<file path="src/rtl/exposure_timer_pkg.sv">
// timer_pkg: shared state encoding, width helper and parameter sanity check for the exposure timer.
package timer_pkg;

    typedef enum logic [1:0] {
        IDLE = 2'd0,
        RUN  = 2'd1,
        HALT = 2'd2
    } state_t;

    // Smallest bit count able to hold values 0..v-1.
    function automatic int clog2(input int v);
        int r;
        r = 0;
        for (int i = 0; i < 31; i++)
            if ((1 << i) < v) r = i + 1;
        return r;
    endfunction

    // LIMIT_HI must saturate the counter before it could wrap.
    function automatic bit params_ok(input int cnt_w, input int presc, input int lo, input int hi);
        return presc >= 1 && lo >= 1 && lo < hi && hi <= (1 << cnt_w) - 1;
    endfunction

endpackage

</file>
<file path="src/rtl/exposure_timer_if.sv">
// exposure_timer_if: control/status bundle between camera FSM (master) and timer (slave); Hold only with TIMER_PAUSE_EN.
interface exposure_timer_if #(
    parameter int CNT_W = 5
);
    logic             Initial;
    logic             Start;
    logic [CNT_W-1:0] Count;
    logic             Busy;
    logic             Ovf_lo;
    logic             Ovf_hi;
    logic             Done;
`ifdef TIMER_PAUSE_EN
    logic             Hold;

    modport master (output Initial, Start, Hold, input Count, Busy, Ovf_lo, Ovf_hi, Done);
    modport slave  (input Initial, Start, Hold, output Count, Busy, Ovf_lo, Ovf_hi, Done);
`else
    modport master (output Initial, Start, input Count, Busy, Ovf_lo, Ovf_hi, Done);
    modport slave  (input Initial, Start, output Count, Busy, Ovf_lo, Ovf_hi, Done);
`endif
endinterface

</file>
<file path="src/rtl/exposure_timer_prescaler.sv">
// timer_prescaler: divides the clock into count ticks, one tick every PRESC enabled cycles.
module timer_prescaler
    import timer_pkg::*;
#(
    parameter int PRESC = 1
) (
    input  logic Clk,
    input  logic Reset,
    input  logic clear,
    input  logic enable,
    output logic tick
);

    generate
        if (PRESC == 1) begin : g_bypass
            logic unused_ok;
            assign unused_ok = ^{Clk, Reset, clear};
            assign tick = enable;
        end else begin : g_div
            localparam int PW = clog2(PRESC);
            localparam logic [PW-1:0] LAST = PW'(PRESC - 1);
            logic [PW-1:0] cnt;
            // Free-running 0..PRESC-1 phase counter, frozen when not enabled.
            always_ff @(posedge Clk or negedge Reset) begin
                if (!Reset)
                    cnt <= '0;
                else if (clear)
                    cnt <= '0;
                else if (enable)
                    cnt <= (cnt == LAST) ? '0 : cnt + 1'b1;
            end
            assign tick = enable && cnt == LAST;
        end
    endgenerate

endmodule

</file>
<file path="src/rtl/exposure_timer.sv">
// exposure_timer: prescaled exposure counter with low/high thresholds; macro TIMER_PAUSE_EN adds the Hold pause input.
module exposure_timer
    import timer_pkg::*;
#(
    parameter int CNT_W    = 5,
    parameter int PRESC    = 1,
    parameter int LIMIT_LO = 4,
    parameter int LIMIT_HI = 5
) (
    input logic              Clk,
    input logic              Reset,
    exposure_timer_if.slave  bus
);

    localparam bit PARAMS_OK = params_ok(CNT_W, PRESC, LIMIT_LO, LIMIT_HI);
    localparam logic [CNT_W-1:0] LO_V = LIMIT_LO[CNT_W-1:0];
    localparam logic [CNT_W-1:0] HI_V = LIMIT_HI[CNT_W-1:0];

    generate
        if (!PARAMS_OK) begin : g_param_check
            $error("exposure_timer: need PRESC>=1, 1<=LIMIT_LO<LIMIT_HI<=2^CNT_W-1");
        end
    endgenerate

    state_t           state;
    logic [CNT_W-1:0] count;
    logic [CNT_W-1:0] next_count;
    logic             busy;
    logic             ovf_lo;
    logic             ovf_hi;
    logic             done;
    logic             hold;
    logic             tick;

`ifdef TIMER_PAUSE_EN
    assign hold = bus.Hold;
`else
    assign hold = 1'b0;
`endif

    assign next_count = count + 1'b1;

    timer_prescaler #(.PRESC(PRESC)) u_prescaler (
        .Clk    (Clk),
        .Reset  (Reset),
        .clear  (bus.Initial || state != RUN),
        .enable (state == RUN && !hold),
        .tick   (tick)
    );

    // Control FSM; every status output is a register so downstream sees glitch-free levels.
    always_ff @(posedge Clk or negedge Reset) begin
        if (!Reset) begin
            state  <= IDLE;
            count  <= '0;
            busy   <= 1'b0;
            ovf_lo <= 1'b0;
            ovf_hi <= 1'b0;
            done   <= 1'b0;
        end else if (bus.Initial) begin
            state  <= IDLE;
            count  <= '0;
            busy   <= 1'b0;
            ovf_lo <= 1'b0;
            ovf_hi <= 1'b0;
            done   <= 1'b0;
        end else begin
            done <= 1'b0;
            case (state)
                IDLE: begin
                    if (bus.Start) begin
                        state <= RUN;
                        busy  <= 1'b1;
                    end
                end
                RUN: begin
                    if (tick) begin
                        count <= next_count;
                        if (next_count == LO_V)
                            ovf_lo <= 1'b1;
                        if (next_count == HI_V) begin
                            ovf_hi <= 1'b1;
                            done   <= 1'b1;
                            busy   <= 1'b0;
                            state  <= HALT;
                        end
                    end
                end
                HALT: ;
                default: state <= IDLE;
            endcase
        end
    end

    assign bus.Count  = count;
    assign bus.Busy   = busy;
    assign bus.Ovf_lo = ovf_lo;
    assign bus.Ovf_hi = ovf_hi;
    assign bus.Done   = done;

endmodule
</file>
<file path="src/flat_wrapper.sv">
// flat-port wrapper written by rule: the top's interface ports become plain ports
module exposure_timer_flat import timer_pkg::*;
#(
    parameter int CNT_W    = 5,
    parameter int PRESC    = 1,
    parameter int LIMIT_LO = 4,
    parameter int LIMIT_HI = 5
)
  (Clk, Reset, bus_Initial, bus_Start, bus_Count, bus_Busy, bus_Ovf_lo, bus_Ovf_hi, bus_Done);
  exposure_timer_if #(.CNT_W(CNT_W)) bus_i ();
  input logic Clk;
  input logic Reset;
  input wire logic [$bits(bus_i.Initial)-1:0] bus_Initial;
  input wire logic [$bits(bus_i.Start)-1:0] bus_Start;
  output wire logic [$bits(bus_i.Count)-1:0] bus_Count;
  output wire logic [$bits(bus_i.Busy)-1:0] bus_Busy;
  output wire logic [$bits(bus_i.Ovf_lo)-1:0] bus_Ovf_lo;
  output wire logic [$bits(bus_i.Ovf_hi)-1:0] bus_Ovf_hi;
  output wire logic [$bits(bus_i.Done)-1:0] bus_Done;
  assign bus_i.Initial = bus_Initial;
  assign bus_i.Start = bus_Start;
  assign bus_Count = bus_i.Count;
  assign bus_Busy = bus_i.Busy;
  assign bus_Ovf_lo = bus_i.Ovf_lo;
  assign bus_Ovf_hi = bus_i.Ovf_hi;
  assign bus_Done = bus_i.Done;
  exposure_timer #(.CNT_W(CNT_W), .PRESC(PRESC), .LIMIT_LO(LIMIT_LO), .LIMIT_HI(LIMIT_HI)) u_core (.Clk(Clk), .Reset(Reset), .bus(bus_i));
endmodule
</file>
<file path="config.mk">
export PLATFORM = asap7
export DESIGN_NAME = exposure_timer_flat
export DESIGN_NICKNAME = d
export VERILOG_FILES = /design/src/rtl/exposure_timer_pkg.sv /design/src/rtl/exposure_timer_if.sv /design/src/rtl/exposure_timer_prescaler.sv /design/src/rtl/exposure_timer.sv /design/src/flat_wrapper.sv
export SDC_FILE = /design/constraint.sdc
export NUM_CORES = 1
export LEC_CHECK = 0
export ABC_AREA = 1
export BUFFER_PORTS_ARGS = -buffer_cell BUFx2_ASAP7_75t_R
export CAP_MARGIN = 20
export CORE_MARGIN = 1.5
export CORE_UTILIZATION = 40
export CORNER = BC
export DETAILED_ROUTE_END_ITERATION = 16
export PLACE_DENSITY = 0.62
export SLEW_MARGIN = 15
export SYNTH_ARGS = -nofsm -noshare
export SYNTH_HDL_FRONTEND = slang
export SYNTH_SLANG_ARGS = --single-unit
</file>
<file path="constraint.sdc">
# times in ps, capacitances in fF
create_clock -name Clk -period 127 [get_ports Clk]
set_input_delay 12.7 -clock Clk [delete_from_list [all_inputs] [get_ports Clk]]
set_output_delay 12.7 -clock Clk [all_outputs]
set_load 5 [all_outputs]
</file>
Word level (Yosys, flattened, before mapping)
Cells that the tools add are included.
Widths: inputs -> output; s select.
{"block": "word_totals", "reg_bits": 11, "in_bits": 4, "output_inout_bits": 9, "elab_cells": 42}
{"block": "classes", "addsub": 1, "n_eq_ne": 7, "mux": 19, "n_reduce_logical": 9}
{"operator": "$mux 1", "count": 12}
{"operator": "$eq 5x3->1 const B", "count": 2}
{"operator": "$mux 5", "count": 2}
{"operator": "$mux 2", "count": 3}
{"operator": "$ne 3x3->1 const B", "count": 2}
{"operator": "$pmux 2 s3", "count": 1}
{"operator": "$reduce_and 3->1", "count": 2}
{"operator": "$reduce_bool 2->1", "count": 3}
{"operator": "$add 5x1->5 const B", "count": 1}
{"operator": "$reduce_and 2->1", "count": 2}
{"operator": "$reduce_bool 3->1", "count": 1}
{"operator": "$eq 2x1->1 const B", "count": 1}
{"operator": "$eq 2x2->1 const B", "count": 1}
{"operator": "$logic_not 2->1", "count": 1}
{"operator": "$ne 2x2->1 const B", "count": 1}
{"operator": "$pmux 1 s2", "count": 1}

Logic depth before layout (Yosys ltp)
Gate-level depths: netlist of run 1.
{"block": "depth", "word_depth": 5, "mapped_depth": 6, "depth_no_buf": 6}

By module
Synthesis of run 1 repeated with hierarchy kept, for this count alone.
{"block": "hier_totals", "hier_cells": 74, "area_unflattened_um2": 10.308}
{"module": "exposure_timer", "instances": 1, "cells_per_inst": 73, "area_each_um2": 10.235, "seq_area_each_um2": 4.170}
{"module": "timer_prescaler", "instances": 1, "cells_per_inst": 1, "area_each_um2": 0.073, "seq_area_each_um2": 0.000}

Least setup slack after synthesis of run 1
No wires, ideal clock.
{"block": "synth_path", "path_type": "reg-to-reg", "startpoint": "register u_core.state[1]", "endpoint": "register u_core.count[4], in the netlist u_core.bus.Count[4]", "setup_ps": 14.9, "arrival_time_ps": 122.4, "t_required_ps": 112.1, "setup_slack_ps": -10.3, "stages_incl_launch_ff": 6, "path_buffers": 0, "period_less_slack_ps": 137.3, "cell_sequence": "DFFASRHQNx1 -> INVx1 -> NOR2x1 -> INVx1 -> NOR3x1 -> NOR2x1"}
{"block": "synth_via", "elab_chain_cells": 2}
{"item": "start, declared", "line": "exposure_timer.sv:25", "source": "state_t state;"}
{"item": "start signal, assigned", "line": "exposure_timer.sv:54", "source": "state <= IDLE;"}
{"item": "start signal, assigned", "line": "exposure_timer.sv:61", "source": "state <= IDLE;"}
{"item": "start signal, assigned", "line": "exposure_timer.sv:72", "source": "state <= RUN;"}
{"item": "$eq 2x1->1", "line": "exposure_timer.sv:47, exposure_timer.sv:69"}
{"item": "$reduce_bool 2->1 (no line)"}
{"item": "end signal, assigned", "line": "exposure_timer.sv:78", "source": "count <= next_count;"}
{"item": "end, declared", "line": "exposure_timer.sv:26", "source": "logic [CNT_W-1:0] count;"}
Every way passes these cells.
A chain may end at the register's enable or synchronous reset.

Final worst setup path of run 1
{"block": "layout_path", "startpoint": "register u_core.count[3], in the netlist u_core.bus.Count[3]", "endpoint": "output port bus_Count[3]"}
{"item": "end, declared", "line": "flat_wrapper.sv:15", "source": "output wire logic [$bits(bus_i.Count)-1:0] bus_Count;"}
No word-level cell between the ends.

==> results of run 1 <==
==> Yosys cell counts (all sizes together) <==
cell	number
TIEHI	1
NAND2	5
AND3	1
DFFASRHQN	11
AO21	3
AOI21	2
AO22	2
XOR2	1
NOR3	1
BUF	2
OAI21	5
INV	15
NAND3	2
OA21	3
AND2	1
NOR2	10
==> registers in the layout, indices dropped and copies added (netlist names) <==
name	flops
u_core.bus.Done	1
u_core.bus.Busy	1
u_core.bus.Count	5
u_core.bus.Ovf_lo	1
u_core.state	2
u_core.bus.Ovf_hi	1
==> layer usage <==
metal	track usage, %	up-vias	wire length [µm]
M1	-	269	-
M2	7.283	369	64
M3	7.392	21	85
M4	1.789	10	11
M5	1.190	0	5
M6	0	0	0
M7	0	-	0
==> power by group through the flow <==
stage                     logic (mW)  clock network, mW  registers, mW
final                         0.0862             0.0878         0.0885
after global routing          0.0899             0.0913         0.0889
after CTS                     0.0771             0.0881         0.0885
after detailed placement      0.0662                  0         0.0931
after global placement        0.0659                  0         0.0930
after floorplan               0.0507                  0         0.0918
==> cells in the final DEF (no fill, tap or decap) <==
master / Yosys / routed
AND2x2: 1 / 1
AND3x4: 1 / 1
AO21x1: 1 / 1
AO21x2: 2 / 2
AO22x1: 2 / 1
AO22x2: 0 / 1
AOI21x1: 2 / 2
BUFx2: 0 / 14
BUFx3: 0 / 16
BUFx6f: 1 / 4
DFFASRHQNx1: 11 / 11
INVx1: 12 / 7
INVx2: 2 / 7
INVx4: 1 / 1
NAND2x1: 3 / 2
NAND2x2: 2 / 3
NAND3x1: 2 / 1
NAND3x2: 0 / 1
NOR2x1: 8 / 7
NOR2x2: 2 / 3
NOR3x1: 1 / 1
OA21x2: 3 / 3
OAI21x1: 5 / 5
TIEHIx1: 1 / 11
XOR2x2: 1 / 1
==> final cells by class <==
cell class,count,share of cell area (%)
timing repair buffer,30,19.56
tap,34,7.150
multi-input combinational,36,31.86
tie,11,3.470
inverter,15,5.783
sequential,11,30.07
clock buffer,4,2.103
==> worst max-delay path, cell delays in order (launching register included) <==
cell         delay [ps]
DFFASRHQNx1          48
INVx1                20
BUFx3                21
==> per-stage QoR <==
stage                     TNS (ps)  setup slack, ps  util [%]  instance area, µm²
after floorplan             -16.87           -5.593         -               9.973
after global placement      -1.515           -1.515     53.99               12.04
after CTS                   -15.21           -4.862     59.02               13.17
after global routing        -58.51           -8.549     62.16               13.87
after detailed placement    -3.208           -2.878     53.99               12.04
final                       -15.29           -5.125     62.16               13.87
==> final timing paths <==
kind	start	end	cells after the start
worst max register to register	u_core.bus.Count[1]$_DFFE_PN0P_	u_core.bus.Busy$_DFFE_PN0P_	6
worst min-delay path	bus_Start	u_core.bus.Busy$_DFFE_PN0P_	3
max in group asynchronous	Reset	u_core.bus.Busy$_DFFE_PN0P_	3
worst min register to register	u_core.bus.Busy$_DFFE_PN0P_	u_core.bus.Busy$_DFFE_PN0P_	1
worst max-delay path	u_core.bus.Count[3]$_DFFE_PN0P_	bus_Count[3]	2
min in group asynchronous	Reset	u_core.bus.Count[0]$_DFFE_PN0P_	3
==> cell families (layout without fill, tap and decap cells) <==
kind of cell,count (synthesis),count (layout),share of synthesized area (%)
xor+xnor,1,1,1.687
buf+inv,17,49,11.96
simple gates,20,20,24.39
compound gates,15,15,17.64
flops,11,11,43.87
other cells,1,11,0.4601
==> what timing repair did <==
action | in CTS | in global routing
hold buffers | 3 | 0
setup buffers | 5 | 3
gates resized for setup | 8 | 12
setup endpoints to repair | 13 | 12
pin swaps | 6 | 4
hold endpoints to repair | 12 | 0
==> metrics.cfg, run 1 <==
[sta]
slew_headroom_pct = 88.34
setup_ws_ps = -5.125
finalSetupViolCount = 7
finalClockSkew_ps = 1.838
finalHoldViolCount = 0
worst_slew_pin_slew_ps = 37.30
max_freq_mhz = 7569
drv_slew = 0
hold_slack_ps = 1.045
finalWorstPathRequiredPeriod_ps = 132.1
rsz0062_at_grt = true
final.period_utilization_pct = 104.0

[yosys]
syn_avg_cell_area_um2 = 0.1462
synth_cells = 65
ys_types = 22
synth_area_um2 = 9.506
yosysTopAreaCellShare_pct = 43.87
ys_ff_latch = 11
yosysWarnings = 1
yosysTopAreaCell = DFFASRHQNx1
ys_top_cells_by_area = DFFASRHQNx1, NOR2x1, OAI21x1
seq_area_frac_synth_pct = 43.87

[power]
switching_power_mw = 0.09718
p_int_mw = 0.1654
seq_power_share_pct = 33.7
pwr-share-clk_pct = 33.5
power_mw = 0.2626
vdd_drop_max_mv = 5.537
switching_share_pct = 37.01
powerDensity_mw_per_mm2 = 18940
p_leak_nw = 7.997
p_comb_share_pct = 32.8

[place]
routabilityCongestion = 0.5115
dp_hpwl_um = 129.7
place_inst = 126
port_buffers = 12

[worst_setup_path]
cp-end-kind = output port
crit_type = reg2out
regToRegSetupSlack_ps = -3
crit_fanout = 3
cp.arrival_ps = 119
worstPathRequired_ps = 114
critPathLaunchType = flip-flop

[run]
maxCapViolCount = 0

[cts]
clockBufferDepth = 2
clkLatencyLatePin_ps = 30
cts_buffers = 3
htree_num_levels = 1
root_buffer = BUFx2
clk_pin_slew_ps = 17
clock_sinks = 11
cts_tree = done

[finish]
fillers = 134
drive_gt1_share_pct = 54.21
diodes = 0
fin_nets = 112
area_growth_pct = 45.86
multi_input_area_um2 = 4.418
final_cells = 141
regArea_um2 = 4.170

[floorplanning]
die_y_um = 7.874
die-area_um2 = 62.00
ioPinCount = 13
fp-row-count = 17
die_w_um = 7.874
coreArea_um2 = 22.31
initial_utilization_pct = 42.61

[grt]
grt_usage_pct = 3.619
grt.overflow.total = 0
grt_max_degree = 12
grt_pass1_vias = 656
grt_pass1_wl_um = 277

[detailed_routing]
drc_errors = 0
dr.pass1.iters = 2
vias_per_cell = 4.745
vias = 669
wl_per_cell_um = 1.184
routed_wl_um = 167
drt_first_iter_violations = 18
antenna_left = 0

[hold_path]
min_path_type = in2reg

[status]
violations = setup timing
status = finished with violations

(Power assumes the default switching activity.)
==> inputs of run 2 (changes only) <==
Settings changed: GPL_TIMING_DRIVEN set to 0.
==> run 2 against run 1 <==
Net effect: the run still ends with setup timing unresolved; die area stayed put; largest power group unchanged; non-clock buffer count decreased by 3; flip-flop and latch count is the same; clock power fell by 3.3%; clock skew shrank 0.27 ps; worst hold slack better by 4.9 ps; clock-buffer cell count unchanged; critical path type is now reg2reg; via count decreased by 4.8%; combinational power decreased by 5.0%; cell count down 2.1%.
==> metrics.cfg, run 2 (synthesized netlist as in run 1, its figures left out) <==
[worst_setup_path]
r2r-end = u_core.bus.Count[4]$_DFFE_PN0P_
worstPathRequired_ps = 144
startpoint = u_core.bus.Count[1]$_DFFE_PN0P_
regToRegSetupSlack_ps = -7
crit_type = reg2reg
reg2regPathDepth = 4
crit_fanout = 4
critPathLaunchType = flip-flop
endpoint = u_core.bus.Count[4]$_DFFE_PN0P_
cp-end-kind = flip-flop
crit-reg2reg-launch = u_core.bus.Count[1]$_DFFE_PN0P_
cp.arrival_ps = 151

[hold_path]
min_path_type = in2async

[power]
switching_power_mw = 0.09163
p_comb_share_pct = 32.0
power_mw = 0.2557
seq_power_share_pct = 34.8
vdd_drop_max_mv = 5.493
pwr-share-clk_pct = 33.2
powerDensity_mw_per_mm2 = 18900
p_leak_nw = 7.821
switching_share_pct = 35.83
p_int_mw = 0.1641

[finish]
diodes = 0
final_cells = 138
layout.cells.most_common = BUFx2
fin_nets = 109
area_growth_pct = 42.33
drive_gt1_share_pct = 49.04
final_cell_mix = BUFx2, DFFASRHQNx1, TIEHIx1
largest_reg_flops = 5

[place]
routabilityCongestion = 0.5080
place_inst = 121
dp_hpwl_um = 117.7
port_buffers = 12

[sta]
slew_headroom_pct = 87.21
worst_slew_pin_slew_ps = 40.92
setup_ws_ps = -6.741
finalSetupViolCount = 9
rsz0062_at_grt = true
max_freq_mhz = 7477
finalWorstPathRequiredPeriod_ps = 133.7
finalClockSkew_ps = 1.564
setup_tns_ps = -30.37
final.period_utilization_pct = 105.3
finalHoldViolCount = 0
drv_slew = 0

[grt]
grt_pass1_wl_um = 269
grt.overflow.total = 0
grt_max_degree = 12
grt_usage_pct = 3.503
grt_pass1_vias = 648

[detailed_routing]
vias = 637
dr.pass1.iters = 2
drc_errors = 0
routed_wl_um = 150
vias_per_cell = 4.616
drt_first_iter_violations = 10
antenna_left = 0
wl_per_cell_um = 1.087

[floorplanning]
fp-row-count = 17
initial_utilization_pct = 42.61
coreArea_um2 = 22.31
die-area_um2 = 62.00
ioPinCount = 13
die_y_um = 7.874
die_w_um = 7.874

[cts]
clkLatencyLatePin_ps = 29
clk_pin_slew_ps = 15
clockBufferDepth = 2
htree_num_levels = 1
root_buffer = BUFx2
clock_sinks = 11
cts_buffers = 3
cts_tree = done

[status]
status = finished with violations
violations = setup timing

[run]
maxCapViolCount = 0

==> run 2: layer usage <==
metal / part of all wire (%) / global-route usage (%) / vias to the layer above / routed length [µm]
M1: - / - / 264 / -
M2: 40 / 7.182 / 337 / 60
M6: 0 / 0 / 0 / 0
M5: 3.3 / 1.749 / 0 / 5
M7: 0 / 0 / - / 0
M3: 49 / 6.976 / 26 / 74
M4: 5.3 / 1.239 / 10 / 8
==> run 2: cell type report <==
| type | instances | area (µm²) |
|---|---|---|
| Clock buffer | 4 | 0.2916 |
| Buffer | 2 | 0.3791 |
| Tap cell | 34 | 0.9914 |
| Multi-Input combinational cell | 36 | 4.170 |
| Tie cell | 11 | 0.4811 |
| Fill cell | 135 | 8.777 |
| Inverter | 15 | 0.8311 |
| Timing Repair Buffer | 25 | 2.216 |
| Sequential cell | 11 | 4.170 |
==> run 2: metrics by stage <==
| step | setup slack (ps) | hold WS, ps | area, µm² | util (%) |
|---|---|---|---|---|
| after floorplan | -5.593 | -4.204 | 9.973 | - |
| after global routing | -10.47 | 6.913 | 13.53 | 60.65 |
| after CTS | -8.429 | 5.391 | 13.17 | 59.02 |
| final | -6.741 | 5.919 | 13.53 | 60.65 |
| after detailed placement | -10.71 | 17.35 | 11.84 | 53.07 |
| after global placement | -10.75 | 17.40 | 11.84 | 53.07 |
==> run 2: what timing repair did <==
item,CTS,global route
setup buffers,7,2
hold buffers,4,0
hold endpoints to repair,13,0
pin swaps,7,7
endpoints found under the setup margin,13,13
gates resized for setup,10,7
==> run 2: worst min path at each step <==
stage	end	cells past startpoint
2_1_floorplan	u_core.bus.Busy$_DFFE_PN0P_	0
3_3_place_gp	u_core.bus.Count[0]$_DFFE_PN0P_	1
3_5_place_dp	u_core.bus.Count[0]$_DFFE_PN0P_	1
4_1_cts	u_core.bus.Count[0]$_DFFE_PN0P_	3
5_1_grt	u_core.bus.Count[0]$_DFFE_PN0P_	3
6_report	u_core.bus.Count[0]$_DFFE_PN0P_	3
==> run 2: power by group through the flow <==
| stage | clock network [mW] | logic, mW | registers [mW] |
|---|---|---|---|
| final | 0.0849 | 0.0819 | 0.0890 |
| after global routing | 0.0913 | 0.0857 | 0.0890 |
| after CTS | 0.0881 | 0.0727 | 0.0897 |
| after detailed placement | 0 | 0.0639 | 0.0922 |
| after global placement | 0 | 0.0634 | 0.0921 |
| after floorplan | 0 | 0.0507 | 0.0918 |
==> run 2: critical path: stages (launching register included) <==
cell         delay, ps
DFFASRHQNx1         56
NOR2x1              21
NAND3x1             23
NOR3x1              14
NOR2x1               8
==> inputs of run 3 (changes only) <==
Settings changed: ABC_AREA 1 to not set, PLACE_DENSITY 0.62 to 0.65.
==> run 3 against run 2 <==
Net effect: the flow still finishes with violations (setup timing); clock-buffer cell count unchanged; synthesized cell count decreased by 22%; combinational power decreased by 54%; largest power group unchanged.
==> metrics.cfg, run 3 <==
[status]
status = finished with violations
violations = setup timing

[detailed_routing]
wl_per_cell_um = 1.217
drt_first_iter_violations = 14
drc_errors = 0
wl_m4_um = 11
wl_m2_um = 57
vias = 561
routed_wl_um = 140
dr.pass1.iters = 2
antenna_left = 0
m3WireLength_um = 62
vias_per_cell = 4.878

[finish]
final_cell_mix = BUFx2, DFFASRHQNx1, TIEHIx1
layout.cells.most_common = BUFx2
fin_nets = 90
drive_gt1_share_pct = 44.71
final_core_util_pct = 62.33
largest_reg_flops = 5
final_cells = 115
diodes = 0
area_growth_pct = 43.84

[sta]
finalWorstPathRequiredPeriod_ps = 144.4
finalClockSkew_ps = 1.726
finalHoldViolCount = 0
slew_headroom_pct = 88.47
setup_ws_ps = -17.36
drv_slew = 0
hold_slack_ps = 3.985
max_freq_mhz = 6927
worst_slew_pin_slew_ps = 36.88
rsz0062_at_grt = true
final.period_utilization_pct = 113.7
finalSetupViolCount = 13

[worst_setup_path]
critPathLaunchType = flip-flop
regToRegSetupSlack_ps = -17
cp-end-kind = flip-flop
cp.arrival_ps = 161
crit_fanout = 4
worstPathRequired_ps = 144
crit_type = reg2reg

[power]
switching_share_pct = 33.13
powerDensity_mw_per_mm2 = 19350
seq_power_share_pct = 41.2
p_comb_share_pct = 17.9
p_leak_nw = 5.381
switching_power_mw = 0.06990
p_int_mw = 0.1411
vdd_drop_max_mv = 4.057
pwr-share-clk_pct = 40.9

[yosys]
async_reset_ff_share_pct = 100.0
yosysTopAreaCell = DFFASRHQNx1
yosysTopAreaCellShare_pct = 55.00
synth_comb_area_leader = simple AND/OR/NAND/NOR gates
synthTopCellsByCount = INVx1, DFFASRHQNx1, AND2x2
yosys.area_share.simple_pct = 19.42
synth_area_um2 = 7.582
syn_avg_cell_area_um2 = 0.1487
post-synth-top-count-cell = INVx1
ys_top_cells_by_area = DFFASRHQNx1, INVx1, AND2x2
ys_ff_latch = 11
ys_types = 20
ys.flop_type = DFFASRHQNx1
yosysWarnings = 1
synth_cells = 51
synth-adder-area-share_pct = 0
seq_area_frac_synth_pct = 55.00
synth_compound_area_share_pct = 10.58
synth_xor_area_share_pct = 6.538

[run]
maxCapViolCount = 0

[place]
routabilityCongestion = 0.4938
place_inst = 102
port_buffers = 11
pre_cts_ws_ps = -20.82
dp_hpwl_um = 101.5

[floorplanning]
coreArea_um2 = 17.50
die_y_um = 7.353
die_w_um = 7.353
ioPinCount = 13
initial_utilization_pct = 43.34
fp-row-count = 15
die-area_um2 = 54.07

[cts]
htree_num_levels = 1
clkLatencyLatePin_ps = 30
cts_tree = done
cts_buffers = 3
clockBufferDepth = 2
root_buffer = BUFx2
clock_sinks = 11
clk_pin_slew_ps = 15

[grt]
grt_pass1_vias = 527
grt_max_degree = 12
grt.overflow.total = 0
grt_usage_pct = 3.552
grt_pass1_wl_um = 228

[hold_path]
min_path_type = in2reg

[run 3: cell count changes in the layout (fill, tap and decap cells not counted), sizes merged, moves of 3 or more]
cell   delta
AND2      +3
BUF       -6
INV       -3
NAND2     -3
NOR2      -8
OAI21     -4
XNOR2     +3
[run 3: power groups by stage]
stage / registers [mW] / clock network (mW) / logic [mW]
floorplan: 0.0885 / 0 / 0.0241
global placement: 0.0889 / 0 / 0.0327
detailed placement: 0.0890 / 0 / 0.0329
CTS: 0.0869 / 0.0874 / 0.0379
global route: 0.0873 / 0.0894 / 0.0397
finish: 0.0869 / 0.0862 / 0.0378
[run 3: cell type report]
type                       count  area [µm²]
fill                         119       6.590
sequential                    11       4.170
multi-input combinational     26       2.770
timing repair buffer          20       1.662
tap                           30      0.8748
inverter                      12      0.5832
tie                           11      0.4811
clock buffer                   4      0.2916
buffer                         1     0.07290
[run 3: kinds of logic after synthesis]
logic type / count (synthesis)
and+or+nand+nor: 16
xor gates and xnor gates: 3
buffers and inverters: 13
AOI/OAI and AO/OA: 7
DFF: 11
other: 1
[run 3: per-layer routing]
| metal | global-route usage (%) | share of wire, % |
|---|---|---|
| M7 | 0 | 0 |
| M6 | 0 | 0 |
| M5 | 2.371 | 5.0 |
| M4 | 1.849 | 7.9 |
| M3 | 6.277 | 44 |
| M2 | 7.123 | 41 |
[run 3: worst paths after layout]
path                                                from                         endpoint  cells past startpoint
setup / recovery             u_core.state[1]$_DFFE_PN0P_  u_core.bus.Count[2]$_DFFE_PN0P_                      4
hold / removal                               bus_Initial    u_core.bus.Ovf_lo$_DFFE_PN0P_                      3
setup reg to reg             u_core.state[1]$_DFFE_PN0P_  u_core.bus.Count[2]$_DFFE_PN0P_                      4
hold reg to reg            u_core.bus.Ovf_hi$_DFFE_PN0P_    u_core.bus.Ovf_hi$_DFFE_PN0P_                      1
max in group asynchronous                          Reset      u_core.state[1]$_DFFE_PN0P_                      3
min in group asynchronous                          Reset  u_core.bus.Count[3]$_DFFE_PN0P_                      3
[run 3: through the flow]
step / TNS, ps / total power, mW / area (µm²)
after floorplan: -84.03 / 0.1126 / 8.019
after global placement: -146.1 / 0.1217 / 9.696
after global routing: -186.3 / 0.2164 / 10.91
final: -142.5 / 0.2110 / 10.91
after detailed placement: -145.3 / 0.1219 / 9.696
after CTS: -145.7 / 0.2123 / 10.79
[run 3: repair_timing]
action	in CTS	in global routing
gates resized for setup	9	2
hold buffers	4	0
endpoints found under the hold margin	16	0
cloned	0	0
endpoints found under the setup margin	15	15
setup buffers	4	1
pin swaps	4	4
[run 3: worst max-delay path: stages (launching register included)]
cell	delay [ps]
DFFASRHQNx1	52
INVx2	11
OR4x1	32
XNOR2x2	23
AND2x2	14
